===== src/rtl/nes_cpu_bus_master.sv =====
// NES CPU cartridge-bus initiator: a free-running M2 clock with one
// request/response transaction carried per bus cycle.
module nes_cpu_bus_master #(
  parameter int LOW_CYCLES  = 3,
  parameter int HIGH_CYCLES = 3
) (
  input  logic        clk,
  input  logic        rst_n,
  input  logic        req_valid,
  output logic        req_ready,
  input  logic [15:0] req_addr,
  input  logic        req_rw,
  input  logic [7:0]  req_wdata,
  output logic        rsp_valid,
  output logic [7:0]  rsp_rdata,
  output logic        m2,
  output logic        romsel,
  output logic        cpu_rw,
  output logic [14:0] cpu_addr,
  output logic [7:0]  cpu_data_out,
  output logic        cpu_data_oe,
  input  logic [7:0]  cpu_data_in
);

  localparam int MAX_CYCLES = (LOW_CYCLES > HIGH_CYCLES) ? LOW_CYCLES : HIGH_CYCLES;
  localparam int CW         = (MAX_CYCLES > 1) ? $clog2(MAX_CYCLES) : 1;

  localparam logic [CW-1:0] LOW_LAST    = CW'(LOW_CYCLES - 1);
  localparam logic [CW-1:0] HIGH_LAST   = CW'(HIGH_CYCLES - 1);
  localparam logic [CW-1:0] HIGH_PENULT = CW'((HIGH_CYCLES > 1) ? HIGH_CYCLES - 2 : 0);

  typedef enum logic {PH_LOW, PH_HIGH} phase_t;

  phase_t          r_phase;
  logic [CW-1:0]   r_count;
  logic            r_a15;
  logic            r_active;
  logic            r_rw_q;
  logic [15:0]     r_addr_q;
  logic [7:0]      r_wdata_q;
  logic            r_ready;
  logic            r_rsp_valid;
  logic [7:0]      r_rsp_rdata;
  logic            r_m2;
  logic            r_romsel;
  logic            r_cpu_rw;
  logic [14:0]     r_cpu_addr;
  logic [7:0]      r_cpu_data_out;
  logic            r_cpu_data_oe;

  logic w_last_low;
  logic w_last_high;
  logic w_enter_low1;
  logic w_enter_last_high;
  logic w_accept;

  assign w_last_low   = (r_phase == PH_LOW)  && (r_count == LOW_LAST);
  assign w_last_high  = (r_phase == PH_HIGH) && (r_count == HIGH_LAST);
  assign w_enter_low1 = (r_phase == PH_LOW)  && (r_count == '0);
  // With a single high clk, the last-high clk is entered straight from the low phase.
  assign w_enter_last_high = (HIGH_CYCLES == 1) ? w_last_low
                           : ((r_phase == PH_HIGH) && (r_count == HIGH_PENULT));
  assign w_accept = req_valid & r_ready;

  // NOTE: all state below is sequential and uses non-blocking assignments so
  // every register samples the pre-edge value of every other register.
  always_ff @(posedge clk or negedge rst_n) begin
    if (!rst_n) begin
      r_phase        <= PH_LOW;
      r_count        <= '0;
      r_a15          <= 1'b0;
      r_active       <= 1'b0;
      r_rw_q         <= 1'b1;
      r_addr_q       <= '0;
      r_wdata_q      <= '0;
      r_ready        <= 1'b0;
      r_rsp_valid    <= 1'b0;
      r_rsp_rdata    <= '0;
      r_m2           <= 1'b0;
      r_romsel       <= 1'b1;
      r_cpu_rw       <= 1'b1;
      r_cpu_addr     <= '0;
      r_cpu_data_out <= '0;
      r_cpu_data_oe  <= 1'b0;
    end else begin
      r_ready     <= w_enter_last_high;
      r_rsp_valid <= 1'b0;
      if (w_last_high) begin
        // Bus-cycle boundary: M2 falls, ROMSEL releases, rw/addr/oe are held one clk.
        r_phase  <= PH_LOW;
        r_count  <= '0;
        r_m2     <= 1'b0;
        r_romsel <= 1'b1;
        if (r_active) begin
          r_rsp_valid <= 1'b1;
          r_rsp_rdata <= r_rw_q ? cpu_data_in : 8'h00;
        end
        r_active <= w_accept;
        if (w_accept) begin
          r_addr_q  <= req_addr;
          r_rw_q    <= req_rw;
          r_wdata_q <= req_wdata;
        end
      end else if (w_last_low) begin
        r_phase  <= PH_HIGH;
        r_count  <= '0;
        r_m2     <= 1'b1;
        // Idle cycles keep ROMSEL deasserted even if the held address is in ROM space.
        r_romsel <= ~(r_a15 & r_active);
      end else begin
        r_count <= r_count + CW'(1);
        if (w_enter_low1) begin
          if (r_active) begin
            r_cpu_addr    <= r_addr_q[14:0];
            r_a15         <= r_addr_q[15];
            r_cpu_rw      <= r_rw_q;
            r_cpu_data_oe <= ~r_rw_q;
            if (!r_rw_q) begin
              r_cpu_data_out <= r_wdata_q;
            end
          end else begin
            r_cpu_rw      <= 1'b1;
            r_cpu_data_oe <= 1'b0;
          end
        end
      end
    end
  end

  assign req_ready    = r_ready;
  assign rsp_valid    = r_rsp_valid;
  assign rsp_rdata    = r_rsp_rdata;
  assign m2           = r_m2;
  assign romsel       = r_romsel;
  assign cpu_rw       = r_cpu_rw;
  assign cpu_addr     = r_cpu_addr;
  assign cpu_data_out = r_cpu_data_out;
  assign cpu_data_oe  = r_cpu_data_oe;

endmodule


===== config.mk =====
export PLATFORM = ihp-sg13g2
export DESIGN_NAME = nes_cpu_bus_master
export DESIGN_NICKNAME = d
export VERILOG_FILES = /design/src/rtl/nes_cpu_bus_master.sv
export SDC_FILE = /design/constraint.sdc
export NUM_CORES = 1
export LEC_CHECK = 0
export BUFFER_PORTS_ARGS = -buffer_cell sg13g2_buf_4
export CORE_UTILIZATION = 47
export DETAILED_ROUTE_END_ITERATION = 12
export GPL_ROUTABILITY_DRIVEN = 0
export PLACE_DENSITY = 0.77
export SETUP_SLACK_MARGIN = 0.02
export SLEW_MARGIN = 5
export SYNTH_ARGS = -nofsm -noshare
export SYNTH_HDL_FRONTEND = slang
export SYNTH_SLANG_ARGS = --single-unit
export TNS_END_PERCENT = 1

===== constraint.sdc =====
create_clock -name clk -period 1.1 [get_ports clk]
set_clock_uncertainty 0.2 [all_clocks]
set_input_delay 0.22 -clock clk [delete_from_list [all_inputs] [get_ports clk]]
set_output_delay 0.22 -clock clk [all_outputs]
set_load 0.005 [all_outputs]

===== ihp-sg13g2_excerpts/config.mk =====
# Excerpt of ihp-sg13g2/config.mk
# The design's config.mk overrides what is set with ?=.
export DONT_USE_CELLS += \
sg13g2_lgcp_1 \
sg13g2_sighold \
sg13g2_slgcp_1 \
sg13g2_dfrbp_2
export MIN_ROUTING_LAYER    ?= Metal2
export MAX_ROUTING_LAYER    ?= Metal5

===== ihp-sg13g2_excerpts/tech.lef =====
# Excerpt of ihp-sg13g2/lef/sg13g2_tech.lef
LAYER Metal1
  TYPE ROUTING ;
  DIRECTION HORIZONTAL ;
  PITCH 0.42 ;
  WIDTH 0.16 ;
END Metal1
LAYER Metal2
  TYPE ROUTING ;
  DIRECTION VERTICAL ;
  PITCH 0.48 ;
  WIDTH 0.20 ;
END Metal2
LAYER Metal3
  TYPE ROUTING ;
  DIRECTION HORIZONTAL ;
  PITCH 0.42 ;
  WIDTH 0.20 ;
END Metal3
LAYER Metal4
  TYPE ROUTING ;
  DIRECTION VERTICAL ;
  PITCH 0.48 ;
  WIDTH 0.20 ;
END Metal4
LAYER Metal5
  TYPE ROUTING ;
  DIRECTION HORIZONTAL ;
  PITCH 0.42 ;
  WIDTH 0.20 ;
END Metal5
# Excerpt of ihp-sg13g2/lef/sg13g2_stdcell.lef
SITE CoreSite
  CLASS CORE ;
  SIZE 0.48 BY 3.78 ;
END CoreSite

===== ihp-sg13g2_excerpts/setRC.tcl =====
# Excerpt of ihp-sg13g2/setRC.tcl
# kohm/um and pF/um, for estimates until the routed wires are extracted.
set_layer_rc -layer Metal2 -resistance 2.53519E-03 -capacitance 1.69121E-04
set_layer_rc -layer Metal3 -resistance 1.54329E-03 -capacitance 1.82832E-04
set_layer_rc -layer Metal4 -resistance 6.31424E-04 -capacitance 1.66454E-04
set_layer_rc -layer Metal5 -resistance 6.84051E-04 -capacitance 8.57431E-05
set_wire_rc -signal -resistance 2.07259E-03 -capacitance 1.73072E-04
set_wire_rc -clock -resistance 2.48603E-03 -capacitance 1.44812E-04

===== ihp-sg13g2_excerpts/cells.lib =====
/* An excerpt, not the whole library; the values are those that the flow read. Cells: for some kinds
   of gate, the type with the most instances after synthesis (run 1). It also covers part of the
   worst setup path after layout (run 1). Delay tables are given for some arcs of that path, cut to
   the rows and columns near its slews and loads. Where several tables fit an arc's edges, the
   slowest sets its delay; tables that set no delay on this path are left out. Further tables are
   examples, with their first few index points only. Everything else is left out. */
/* ihp-sg13g2/lib/sg13g2_stdcell_typ_1p20V_25C.lib */
library (sg13g2_stdcell_typ_1p20V_25C) {
  delay_model : table_lookup;
  capacitive_load_unit (1,pf);
  leakage_power_unit : "1pW";
  time_unit : "1ns";
  voltage_unit : "1V";
  nom_temperature : 25;
  nom_voltage : 1.2;
  operating_conditions (sg13g2_stdcell_typ_1p20V_25C) {
    process : 1;
    temperature : 25;
    voltage : 1.2;
  }
  power_lut_template (POWER_7x7ds1) {
    variable_1 : input_transition_time;
    variable_2 : total_output_net_capacitance;
  }
  lu_table_template (TIMING_DELAY_7x7ds1) {
    variable_1 : input_net_transition;
    variable_2 : total_output_net_capacitance;
  }
  power_lut_template (passive_POWER_7x1ds1) {
    variable_1 : input_transition_time;
  }
  cell (sg13g2_and4_1) {
    area : 14.5152;
    pin (X) {
      direction : "output";
      function : "(A*B*C*D)";
      max_capacitance : 0.3;
      timing () {
        related_pin : "A";
        timing_sense : positive_unate;
        timing_type : combinational;
        cell_rise (TIMING_DELAY_7x7ds1) {
          index_1 ("0.0186, 0.0966");
          index_2 ("0.001, 0.0234, 0.039");
          values ( \
            "0.113783, 0.19665, 0.242218", \
            "0.14386, 0.227413, 0.2729" \
          );
        }
      }
    }
    pin (A) {
      direction : "input";
      capacitance : 0.00236977;
      rise_capacitance : 0.0023564;
      fall_capacitance : 0.00238314;
    }
    pin (B) {
      direction : "input";
      capacitance : 0.00249579;
      rise_capacitance : 0.00253026;
      fall_capacitance : 0.00246131;
    }
    pin (C) {
      direction : "input";
      capacitance : 0.00249119;
      rise_capacitance : 0.00253497;
      fall_capacitance : 0.00244741;
    }
    pin (D) {
      direction : "input";
      capacitance : 0.00249915;
      rise_capacitance : 0.00255237;
      fall_capacitance : 0.00244592;
    }
  }
  cell (sg13g2_buf_1) {
    area : 7.2576;
    pin (X) {
      direction : "output";
      function : "A";
      max_capacitance : 0.3;
      timing () {
        related_pin : "A";
        timing_sense : positive_unate;
        timing_type : combinational;
        cell_rise (TIMING_DELAY_7x7ds1) {
          index_1 ("0.0186, 0.0966, 0.174");
          index_2 ("0.001, 0.0234");
          values ( \
            "0.0497009, 0.115315", \
            "0.0829743, 0.149228", \
            "0.103788, 0.170779" \
          );
        }
      }
    }
    pin (A) {
      direction : "input";
      capacitance : 0.00226339;
      rise_capacitance : 0.00229273;
      fall_capacitance : 0.00223405;
    }
  }
  cell (sg13g2_dfrbpq_1) {
    area : 48.9888;
    cell_leakage_power : 510.516;
    pin (Q) {
      direction : "output";
      function : "IQ";
      max_capacitance : 0.3;
    }
    pin (CLK) {
      direction : "input";
      capacitance : 0.00276968;
      rise_capacitance : 0.00296935;
      fall_capacitance : 0.00253673;
      internal_power () {
        rise_power (passive_POWER_7x1ds1) {
          index_1 ("0.0186, 0.0966");
          values ( \
            "0.0110468, 0.0106605" \
          );
        }
      }
    }
    pin (D) {
      direction : "input";
      capacitance : 0.00141962;
      rise_capacitance : 0.00140953;
      fall_capacitance : 0.00142972;
    }
    pin (RESET_B) {
      direction : "input";
      capacitance : 0.00508666;
      rise_capacitance : 0.00509659;
      fall_capacitance : 0.00507838;
    }
    ff (IQ,IQN) {
      clear : "RESET_B'";
      clocked_on : "CLK";
      next_state : "D";
    }
  }
  cell (sg13g2_dfrbpq_2) {
    area : 50.8032;
    pin (Q) {
      direction : "output";
      function : "IQ";
      max_capacitance : 0.6;
      timing () {
        related_pin : "CLK";
        timing_sense : non_unate;
        timing_type : rising_edge;
        cell_rise (TIMING_DELAY_7x7ds1) {
          index_1 ("0.0186, 0.0966");
          index_2 ("0.001, 0.0468");
          values ( \
            "0.167479, 0.239245", \
            "0.205028, 0.276785" \
          );
        }
      }
    }
    pin (CLK) {
      direction : "input";
      capacitance : 0.00277906;
      rise_capacitance : 0.00297907;
      fall_capacitance : 0.00254571;
    }
    pin (D) {
      direction : "input";
      capacitance : 0.00142328;
      rise_capacitance : 0.00141333;
      fall_capacitance : 0.00143324;
    }
    pin (RESET_B) {
      direction : "input";
      capacitance : 0.00513072;
      rise_capacitance : 0.00514108;
      fall_capacitance : 0.00512209;
    }
    ff (IQ,IQN) {
      clear : "RESET_B'";
      clocked_on : "CLK";
      next_state : "D";
    }
  }
  cell (sg13g2_mux2_1) {
    area : 18.144;
    cell_leakage_power : 246.339;
    pin (X) {
      direction : "output";
      function : "(!S*A0)+(S*A1)";
      max_capacitance : 0.3;
      internal_power () {
        related_pin : "S";
        rise_power (POWER_7x7ds1) {
          index_1 ("0.0186, 0.0966");
          index_2 ("0.001, 0.0234, 0.039");
          values ( \
            "0.00907677, 0.00945737, 0.00948487", \
            "0.00898543, 0.00934673, 0.00940513" \
          );
        }
      }
    }
    pin (A0) {
      direction : "input";
      capacitance : 0.00278055;
      rise_capacitance : 0.00282301;
      fall_capacitance : 0.00273808;
    }
    pin (A1) {
      direction : "input";
      capacitance : 0.00288461;
      rise_capacitance : 0.0029269;
      fall_capacitance : 0.00284232;
    }
    pin (S) {
      direction : "input";
      capacitance : 0.00505031;
      rise_capacitance : 0.00509659;
      fall_capacitance : 0.00500403;
    }
  }
  cell (sg13g2_mux2_2) {
    area : 19.9584;
    pin (X) {
      direction : "output";
      function : "(!S*A0)+(S*A1)";
      max_capacitance : 0.6;
      timing () {
        related_pin : "S";
        timing_sense : negative_unate;
        timing_type : combinational;
        when : "(A0 * !A1)";
        cell_fall (TIMING_DELAY_7x7ds1) {
          index_1 ("0.0186, 0.0966, 0.174");
          index_2 ("0.001, 0.0468");
          values ( \
            "0.15996, 0.238554", \
            "0.193317, 0.272163", \
            "0.214624, 0.293276" \
          );
        }
      }
    }
    pin (A0) {
      direction : "input";
      capacitance : 0.00277208;
      rise_capacitance : 0.00281155;
      fall_capacitance : 0.0027326;
    }
    pin (A1) {
      direction : "input";
      capacitance : 0.00287527;
      rise_capacitance : 0.00291488;
      fall_capacitance : 0.00283566;
    }
    pin (S) {
      direction : "input";
      capacitance : 0.00504218;
      rise_capacitance : 0.0050886;
      fall_capacitance : 0.00499575;
    }
  }
  cell (sg13g2_nor2b_1) {
    area : 9.072;
    cell_leakage_power : 130.258;
    pin (Y) {
      direction : "output";
      function : "!(A+!B_N)";
      max_capacitance : 0.3;
    }
    pin (A) {
      direction : "input";
      capacitance : 0.00292348;
      rise_capacitance : 0.00299738;
      fall_capacitance : 0.00284958;
    }
    pin (B_N) {
      direction : "input";
      capacitance : 0.00226593;
      rise_capacitance : 0.00229613;
      fall_capacitance : 0.00223574;
    }
  }
  cell (sg13g2_nor2b_2) {
    area : 12.7008;
    pin (Y) {
      direction : "output";
      function : "!(A+!B_N)";
      max_capacitance : 0.6;
      timing () {
        related_pin : "B_N";
        timing_sense : positive_unate;
        timing_type : combinational;
        cell_rise (TIMING_DELAY_7x7ds1) {
          index_1 ("0.0186, 0.0966");
          index_2 ("0.001, 0.0468");
          values ( \
            "0.0785573, 0.213982", \
            "0.116584, 0.252127" \
          );
        }
      }
    }
    pin (A) {
      direction : "input";
      capacitance : 0.00567165;
      rise_capacitance : 0.00582798;
      fall_capacitance : 0.00551533;
    }
    pin (B_N) {
      direction : "input";
      capacitance : 0.00268047;
      rise_capacitance : 0.00272502;
      fall_capacitance : 0.00263592;
    }
  }
}

; Use of the excerpt's cells after synthesis (run 1)
[synth_cells_by_type]
columns = cell, n, total_area_um2
row1 = dfrbpq_1, 66, 3233.3
row2 = mux2_1, 51, 925.3
row3 = nor2b_1, 10, 90.7
row4 = mux2_2, 6, 119.8
row5 = and4_1, 1, 14.5
row6 = nor2b_2, 1, 12.7
row7 = buf_1, 1, 7.3
row8 = types not in the excerpt (15), 23, 297.6
row9 = total, 159, 4701.1

; Worst setup path after layout (run 1), arc by arc
; Loads are pin plus wire capacitance. Wire resistance can move a delay away from a plain table lookup.
[layout_path_start]
kind = register to register
launch_clk_at_ns = 0.3248
[layout_arcs]
columns = cell, arc, edge_in_out, wire_delay_in_ns, input_slew_ns, load_pF, cell_delay_ns
row1 = dfrbpq_2, CLK to Q, rise to rise, 0.0000, 0.0336, 0.0068, 0.1837
row2 = nor2b_2, B_N to Y, rise to rise, 0.0000, 0.0292, 0.0107, 0.1125
row3 = and4_1, A to X, rise to rise, 0.0001, 0.0618, 0.0094, 0.1618
row4 = buf_8, A to X, rise to rise, 0.0001, 0.0616, 0.0765, 0.1055
row5 = buf_1, A to X, rise to rise, 0.0000, 0.0510, 0.0069, 0.0809
row6 = mux2_2, S to X, rise to fall, 0.0001, 0.0380, 0.0052, 0.1754
[layout_path_end]
t_arrival_ns = 1.1450
required_ns = 1.1128
path_slack_ns = -0.0322

==> metrics.cfg, run 1 <==
[status]
outcome=complete, but fails checks
violations=fanout limit, setup timing

[logic_synthesis]
postSynthCellCount=159
synth.distinct_cells=22
ys_seq_area_frac=0.688
synth_compound_area_frac=0.00849
synth.avg_cell_area_um2=29.6
synthSimpleGateAreaFrac=0.0409
ys_warn_count=1
syn-cell-area_mm2=0.00470
synth.ff_latch_count=66
synthMuxAreaShare=0.222
syn_nets=195
dominantRegCellSynth=dfrbpq_1
synth-xor-area-share=0.00309
synth_comb_area_leader=multiplexers

[flow_run]
maxCapViolCount=0

[timing]
drv_fanout=1
finalCritPeriodShare=1.03
fmax_ghz=0.883
period_needed_ns=1.13
setup_slack_ns=-0.0322
final-setup-viol-count=32
setup_tns_ns=-0.416
worst_pin_slew_ns=0.231
finalHoldViolCount=0
slew_headroom=0.908
report.final.slew_viol_count=0
rsz0062_at_grt=true

[pwr]
power.leakage_nw=245
combPwrFrac=0.098
p_clk_frac=0.299
p_int_mw=5.11
power.share.sequential=0.603
switching_share=0.155
cellPowerDensity_mw_per_mm2=847
ir_drop_mv=13.1
power_switching_uw=934

[worst_setup_path]
crit_arrival_ns=1.15
path_cells=nor2b_2 > and4_1 > buf_8 > buf_1 > mux2_2
r2r_cells=5
crit_path_start_kind=flip-flop
r2r_slack_ns=-0.03
critPathKind=flip-flop to flip-flop
worst_r2r_endpoint=r_wdata_q[1]
crit_fanout=8
cp.required_ns=1.11
crit_slowest_cell=dfrbpq_2
critPathBufInv=2
critPathCaptureType=flip-flop
critPathTopFamily=simple AND/OR/NAND/NOR gates
r2r-start=r_count[1]
critPathMaxStageDelay_ns=0.18

[floorplanning]
dieArea_mm2=0.0182
die_h_um=135
num_tap_cells=0
ioPinCount=73
fp.dieW_um=135
coreArea_mm2=0.00977
start_util=0.481
placementRows=26

[place]
dp_hpwl_um=6160
port_buffers=72
pre_cts_ws_ns=-0.0416
placed_cell_area_mm2=0.00598

[min_path]
min_path_cells=4
hold_path.class=input port to flip-flop
min-delay-start=req_valid
min_to=r_active

[routing]
drtAntennaViolNets=0
drc=0
wl_per_cell_um=27.2
route.detailed.vias_per_inst=5.14
drtPass1Iterations=4
drtIter0Drc=56
metal4_length_um=32
vias=1666
drt_wl_total_um=8830
wl_metal3_um=3920
wl_metal2_um=4870

[layout]
fin_util=0.730
n_antenna_cell=0
final_common_cell=buf_4
final_area_mm2=0.00713
fin_nets=348
layout-drive-gt1-share=0.404
area_delta_synth_final_pct=51.7
layout_common_cells=buf_4 (76), dfrbpq_1 (56), mux2_1 (51)

[clock_tree]
cts.sink_count=66
cts-root-buf=buf_4
tritoncts=done
cts_made_buffers=17
h-tree-depth=4
clock_latency_ns=0.33
clkTransAtPathRegs_ns=0.03
clock_path_buffers=2

[global_routing]
grt_pass1_vias=1976
grt_antenna_before_repair=0
grt_pass1_wl_um=13700
grt_usage=0.0718
overflow=0
grt_start_max_net_pins=17

final cells by class:
class / count / area (um2)
flip-flops and latches: 66 / 3250
inverters: 4 / 23.6
clock inverters: 14 / 76.2
multi-input cells: 82 / 1300
repair buffers: 141 / 2090
fillers: 379 / 2630
clock buffers: 17 / 392
through the flow:
stage / instances / hold WS, ns / power [mW]
3_5_place_dp: 256 / 0.105 / 4.17
3_3_place_gp: 256 / 0.0898 / 4.16
6_report: 324 / 0.0607 / 6.04
2_1_floorplan: 159 / 0.0501 / 3.79
4_1_cts: 322 / 0.0456 / 6.08
5_1_grt: 324 / 0.0574 / 6.26
kinds of logic after synthesis:
| family | Yosys count |
|---|---|
| AND/OR/NAND/NOR | 20 |
| AO/OA/AOI/OAI | 4 |
| buffers and inverters | 11 |
| flip-flops | 66 |
| multiplexers | 57 |
| XOR/XNOR | 1 |
flip-flops by register name, indices dropped and copies added, names as in the netlist:
| signal | count |
|---|---|
| romsel | 1 |
| cpu_rw | 1 |
| req_ready | 1 |
| rsp_rdata | 8 |
| m2 | 1 |
| r_rw_q | 1 |
| r_count | 2 |
| cpu_data_oe | 1 |
| r_a15 | 1 |
| r_addr_q | 16 |
| cpu_addr | 15 |
| cpu_data_out | 8 |
| rsp_valid | 1 |
| r_active | 1 |
| r_wdata_q | 8 |
power by group through the flow:
| stage | Combinational, mW | Clock, mW | Sequential [mW] |
|---|---|---|---|
| 2_1_floorplan | 0.154 | 0 | 3.63 |
| 3_5_place_dp | 0.512 | 0 | 3.66 |
| 3_3_place_gp | 0.502 | 0 | 3.66 |
| 6_report | 0.589 | 1.81 | 3.65 |
| 4_1_cts | 0.593 | 1.85 | 3.64 |
| 5_1_grt | 0.638 | 1.96 | 3.67 |
cell usage after synthesis (2+ instances only):
| library cell | n | area (um2) |
|---|---|---|
| mux2_1 | 51 | 925 |
| buf_16 | 2 | 90.7 |
| buf_2 | 2 | 18.1 |
| mux2_2 | 6 | 120 |
| nor2b_1 | 10 | 90.7 |
| inv_1 | 4 | 21.8 |
| o21ai_1 | 3 | 27.2 |
| nand3_1 | 2 | 18.1 |
| dfrbpq_1 | 66 | 3230 |
layer usage:
| layer | vias up | track usage | part of all wire |
|---|---|---|---|
| Metal1 | 925 | - | - |
| Metal2 | 735 | 0.179 | 0.55 |
| Metal3 | 6 | 0.115 | 0.44 |
| Metal4 | 0 | 0 | 0.0036 |
| Metal5 | - | 0 | 0 |
worst register-to-register path, stage delays in order (launching register included):
cell and delay [ns]:
dfrbpq_2 0.18, nor2b_2 0.11, and4_1 0.16, buf_8 0.11
buf_1 0.08, mux2_2 0.18
worst max path at each step:
stage	endpoint	startpoint	slack, ns	cells past startpoint
finish	r_wdata_q[1]	r_count[1]	-0.03	5
detailed placement	r_wdata_q[6]	r_count[1]	-0.04	5
global route	r_addr_q[15]	r_count[1]	-0.09	5
floorplan	r_rw_q	r_count[1]	-0.06	5
CTS	r_addr_q[14]	r_count[1]	-0.03	5
global placement	r_addr_q[12]	req_valid	-0.03	5
what timing repair did:
| action | CTS | global route |
|---|---|---|
| hold buffers | 34 | 0 |
| endpoints found under the hold margin | 47 | 0 |
| setup endpoints to repair | 40 | 64 |
| setup buffers | 1 | 2 |
| resized for setup | 9 | 12 |
| pin swaps | 4 | 0 |
(Power assumes the default switching activity.)
==> inputs of run 2 (changes only) <==
--- a/config.mk
+++ b/config.mk
@@ -10,6 +10,7 @@
 export DETAILED_ROUTE_END_ITERATION = 12
 export GPL_ROUTABILITY_DRIVEN = 0
 export PLACE_DENSITY = 0.77
+export REMOVE_ABC_BUFFERS = 1
 export SETUP_SLACK_MARGIN = 0.02
 export SLEW_MARGIN = 5
 export SYNTH_ARGS = -nofsm -noshare
==> constraint.sdc (replaced) <==
create_clock -name clk -period 1.1 [get_ports clk]
set_clock_uncertainty 0.2 [all_clocks]
set_input_delay 0.22 -clock clk [delete_from_list [all_inputs] [get_ports clk]]
set_output_delay 0.22 -clock clk [all_outputs]
set_load 0.01 [all_outputs]
==> run 2 against run 1 <==
  * The run still ends with fanout limit, setup timing unresolved
  * Maximum frequency down 0.13%
  * Clock power barely moved
  * Register-to-register slack about the same
  * Combinational power up 6.1%
  * Worst hold slack improved by 0.046 ns
  * Die area unchanged
  * Worst setup slack worse by 0.0015 ns
  * Highest routed layer unchanged
==> metrics.cfg, run 2 (synthesis gave the netlist of run 1 again) <==
[routing]
drt_wl_total_um=8650
wl_per_cell_um=26.5
drtIter0Drc=90
vias=1663
drtAntennaViolNets=0
route.detailed.vias_per_inst=5.09
drc=0
drtPass1Iterations=4

[layout]
largest_reg_flops=16
fin_nets=351
regMostFlops=r_addr_q
final_common_cell=buf_4
layout-drive-gt1-share=0.450
layout_common_cells=buf_4 (76), mux2_1 (51), dfrbpq_1 (38)
final_area_mm2=0.00720
area_delta_synth_final_pct=53.2
fillers=372
n_antenna_cell=0

[floorplanning]
die_h_um=135
fp.dieW_um=135
dieArea_mm2=0.0182
placementRows=26
num_tap_cells=0
ioPinCount=73
coreArea_mm2=0.00977
start_util=0.481

[clock_tree]
cts_made_buffers=17
clock_path_buffers=2
cts-root-buf=buf_4
tritoncts=done
h-tree-depth=4
clkTransAtPathRegs_ns=0.03
cts_setup_buffers=0
clock_latency_ns=0.33
cts.sink_count=66

[pwr]
cellPowerDensity_mw_per_mm2=847
ir_drop_mv=10.6
finalPower_mw=6.10
power.leakage_nw=243

[worst_setup_path]
crit_path_start_kind=flip-flop
critPathBufInv=2
crit_arrival_ns=1.14
critPathKind=flip-flop to flip-flop
crit_path_frequent_cell=buf_8
r2r_slack_ns=-0.03
critPathCaptureType=flip-flop
crit_slowest_cell=dfrbpq_1
critPathTopFamily=simple AND/OR/NAND/NOR gates
path_cells=nor2b_2 > and4_1 > buf_8 > buf_8 > mux2_1
crit_fanout=5
critPathMaxStageDelay_ns=0.18
cp.required_ns=1.11

[timing]
setup_slack_ns=-0.0337
period_needed_ns=1.13
rsz0062_at_grt=true
report.final.slew_viol_count=0
worst_pin_slew_ns=0.219
finalCritPeriodShare=1.03
fmax_ghz=0.882
finalHoldViolCount=0
final-setup-viol-count=21
drv_fanout=1
slew_headroom=0.913

[min_path]
hold_path.class=flip-flop to flip-flop

[global_routing]
overflow=0
grt_pass1_wl_um=13600
grt_usage=0.0711
grt_antenna_before_repair=0
grt_pass1_vias=1986
grt_start_max_net_pins=17

[place]
dp_hpwl_um=6190
placed_cell_area_mm2=0.00602
port_buffers=72

[status]
outcome=complete, but fails checks
violations=fanout limit, setup timing

[flow_run]
maxCapViolCount=0

[run 2: changes by cell type in the layout (fill, tap and decap cells not counted)]
cell,delta
buf_16,+1
dfrbpq_1,-18
nor2_1,+1
buf_8,-1
buf_1,+5
inv_1,-1
buf_2,-2
nor2_2,-1
inv_2,+1
dfrbpq_2,+18
[run 2: final cells by class]
class	count	area, um2	share of cell area
Sequential cell	66	3280	0.456
Timing Repair Buffer	144	2130	0.296
Multi-Input combinational cell	82	1300	0.180
Clock buffer	17	392	0.0544
Clock inverter	14	76.2	0.0106
Inverter	4	25.4	0.00353
[run 2: worst min-delay path, stage by stage, from the launching register on]
cell,delay [ns]
dfrbpq_1,0.18
nand3_1,0.04
o21ai_1,0.04
[run 2: path summary, 6_finish.rpt]
path	start	endpoint	depth (start not counted)
setup / recovery	r_count[1]	r_addr_q[4]	5
hold / removal	r_a15	romsel	2
setup reg to reg	r_count[1]	r_addr_q[4]	5
hold reg to reg	r_a15	romsel	2
max in group asynchronous	rst_n	cpu_addr[11]	3
min in group asynchronous	rst_n	r_addr_q[14]	2
[run 2: stage by stage]
step | utilization | instances | TNS (ns) | setup WS [ns] | hold WS (ns)
4_1_cts | 0.731 | 327 | -0.513 | -0.0309 | 0.0998
6_report | 0.737 | 327 | -0.396 | -0.0337 | 0.106
3_5_place_dp | 0.616 | 262 | -0.779 | -0.0657 | 0.0870
3_3_place_gp | 0.616 | 262 | -0.529 | -0.0472 | 0.0809
5_1_grt | 0.737 | 327 | -2.46 | -0.0920 | 0.115
2_1_floorplan | - | 152 | -11.03 | -0.386 | 0.0604
[run 2: per-layer routing]
layer / GRT usage / up-vias / wire length, um
Metal3: 0.110 / 9 / 3820
Metal1: - / 933 / -
Metal5: 0 / - / 0
Metal2: 0.182 / 721 / 4800
Metal4: 0 / 0 / 31
[run 2: power breakdown]
group          internal (mW)  total, mW  switching [mW]
Combinational          0.437      0.625           0.188
Sequential              3.57       3.67          0.0992
Clock                   1.13       1.80           0.670
Total                   5.14       6.10           0.957
[run 2: timing repair]
item,in CTS,in global routing
endpoints found under the hold margin,40,0
hold buffers,34,0
endpoints found under the setup margin,47,91
resized for setup,12,30
pin swaps,2,1
==> inputs of run 3 (changes only) <==
--- a/config.mk
+++ b/config.mk
@@ -6,10 +6,10 @@
 export NUM_CORES = 1
 export LEC_CHECK = 0
 export BUFFER_PORTS_ARGS = -buffer_cell sg13g2_buf_4
-export CORE_UTILIZATION = 47
+export CORE_UTILIZATION = 52
 export DETAILED_ROUTE_END_ITERATION = 12
 export GPL_ROUTABILITY_DRIVEN = 0
-export PLACE_DENSITY = 0.77
+export PLACE_DENSITY = 0.81
 export REMOVE_ABC_BUFFERS = 1
 export SETUP_SLACK_MARGIN = 0.02
 export SLEW_MARGIN = 5
==> constraint.sdc (replaced) <==
create_clock -name clk -period 1.2 [get_ports clk]
set_clock_uncertainty 0.2 [all_clocks]
set_input_delay 0.24 -clock clk [delete_from_list [all_inputs] [get_ports clk]]
set_output_delay 0.24 -clock clk [all_outputs]
set_load 0.01 [all_outputs]
==> run 3 against run 2 <==
  * The flow still finishes with violations (fanout limit, setup timing)
  * Die area fell by 7.2%
  * Sequential power shrank 9.3%
  * Critical path depth unchanged
  * Worst setup slack gained 0.023 ns
  * Via count rose by 2.1%
  * Core utilization is 8.2 points higher
  * Final cell count decreased by 1.8%
  * Sequential cell count unchanged
  * Wire length down 0.46%
  * First-iteration DRC count is 24% lower
  * Highest routed layer unchanged
==> metrics.cfg, run 3 (synthesis gave the netlist of run 1 again) <==
[pwr]
power.share.sequential=0.599
switching_share=0.161
p_int_mw=4.67
p_clk_frac=0.300
ir_drop_mv=10.8
power_switching_uw=894
finalPower_mw=5.56
cellPowerDensity_mw_per_mm2=792
combPwrFrac=0.101
power.leakage_nw=180

[clock_tree]
h-tree-depth=4
cts-root-buf=buf_4
clock_path_buffers=2
cts_made_buffers=17
clkTransAtPathRegs_ns=0.03
cts.sink_count=66
clock_latency_ns=0.33
tritoncts=done

[layout]
area_delta_synth_final_pct=49.5
final_common_cell=buf_4
fin_util=0.819
regMostFlops=r_addr_q
fin_nets=345
largest_reg_flops=16
final_area_mm2=0.00703
layout-drive-gt1-share=0.358
layout_common_cells=buf_4 (76), dfrbpq_1 (65), mux2_1 (51)
layout.cells.non_filler=321
fillers=267
n_antenna_cell=0

[floorplanning]
num_tap_cells=0
coreArea_mm2=0.00858
placementRows=24
fp.dieW_um=130
die_h_um=130
start_util=0.548
ioPinCount=73
dieArea_mm2=0.0169

[timing]
drv_fanout=1
final-setup-viol-count=5
finalCritPeriodShare=1.01
report.final.slew_viol_count=0
setup_slack_ns=-0.0110
worst_pin_slew_ns=0.202
slew_headroom=0.919
finalHoldViolCount=0
rsz0062_at_grt=true
fmax_ghz=0.826
period_needed_ns=1.21

[worst_setup_path]
path_cells=nor2b_2 > and4_1 > buf_8 > buf_16 > mux2_2
crit_arrival_ns=1.22
critPathTopFamily=simple AND/OR/NAND/NOR gates
critPathCaptureType=flip-flop
critPathMaxStageDelay_ns=0.21
crit_fanout=8
crit_slowest_cell=and4_1
cp.required_ns=1.21
critPathKind=flip-flop to flip-flop
crit_path_start_kind=flip-flop
critPathBufInv=2

[global_routing]
grt_start_max_net_pins=17
overflow=0
grt_pass1_vias=1963
grt_antenna_before_repair=0
grt_pass1_wl_um=13800
grt_usage=0.0749

[routing]
route.detailed.vias_per_inst=5.29
drtAntennaViolNets=0
vias=1698
drtPass1Iterations=4
drc=0
drt_wl_total_um=8610
drtIter0Drc=68
wl_per_cell_um=26.8

[status]
outcome=complete, but fails checks
violations=fanout limit, setup timing

[flow_run]
maxCapViolCount=0

[place]
dp_hpwl_um=6060
placed_cell_area_mm2=0.00590
dpl.cell_count=250
port_buffers=72

[min_path]
hold_path.class=flip-flop to flip-flop

==> run 3: final timing paths <==
check	from	endpoint	slack, ns	cells past startpoint
worst max-delay path	r_count[1]	r_addr_q[15]	-0.01	5
worst min-delay path	r_a15	romsel	0.10	2
worst max register to register	r_count[1]	r_addr_q[15]	-0.01	5
worst min register to register	r_a15	romsel	0.10	2
max in group asynchronous	rst_n	req_ready	0.19	4
min in group asynchronous	rst_n	r_addr_q[12]	0.32	2
==> run 3: per-layer routing <==
layer   up-vias  track usage  wire [um]
Metal5        -            0          0
Metal4        0            0        159
Metal3       25        0.112       3790
Metal2      758        0.199       4660
Metal1      915            -          -
==> run 3: metrics by stage <==
step                      worst slack (ns)   TNS, ns  hold WS (ns)
final                              -0.0110   -0.0174         0.102
after global routing               -0.0282    -0.452         0.125
after CTS                         0.000710         0         0.107
after detailed placement          -0.00439  -0.00675        0.0922
after global placement              0.0232         0        0.0879
after floorplan                     -0.286     -7.29        0.0604
==> run 3: repair_timing <==
item	CTS	global route
endpoints found under the setup margin	33	33
pin swaps	1	2
endpoints found under the hold margin	37	0
gates resized for setup	4	3
setup buffers	0	6
hold buffers	34	0
==> run 3: worst register-to-register path, delay by kind of cell (launching register included) <==
family	cells	stage delay (ns)
buf+inv	2	0.19
flops	1	0.20
mux	1	0.16
simple gates	2	0.34
==> run 3: area by class of cell <==
type | instances | area (um2) | share of cell area
inverters | 4 | 21.8 | 0.00310
clock inverters | 14 | 76.2 | 0.0108
multi-input cells | 82 | 1300 | 0.184
flip-flops and latches | 66 | 3240 | 0.460
repair buffers | 138 | 2010 | 0.286
clock buffers | 17 | 392 | 0.0558
==> run 3: power by group through the flow <==
| stage | clock [mW] | sequential [mW] | combinational (mW) |
|---|---|---|---|
| 2_1_floorplan | 0 | 3.36 | 0.136 |
| 3_5_place_dp | 0 | 3.36 | 0.497 |
| 6_report | 1.67 | 3.33 | 0.562 |
| 4_1_cts | 1.69 | 3.34 | 0.566 |
| 3_3_place_gp | 0 | 3.36 | 0.483 |
| 5_1_grt | 1.79 | 3.36 | 0.608 |
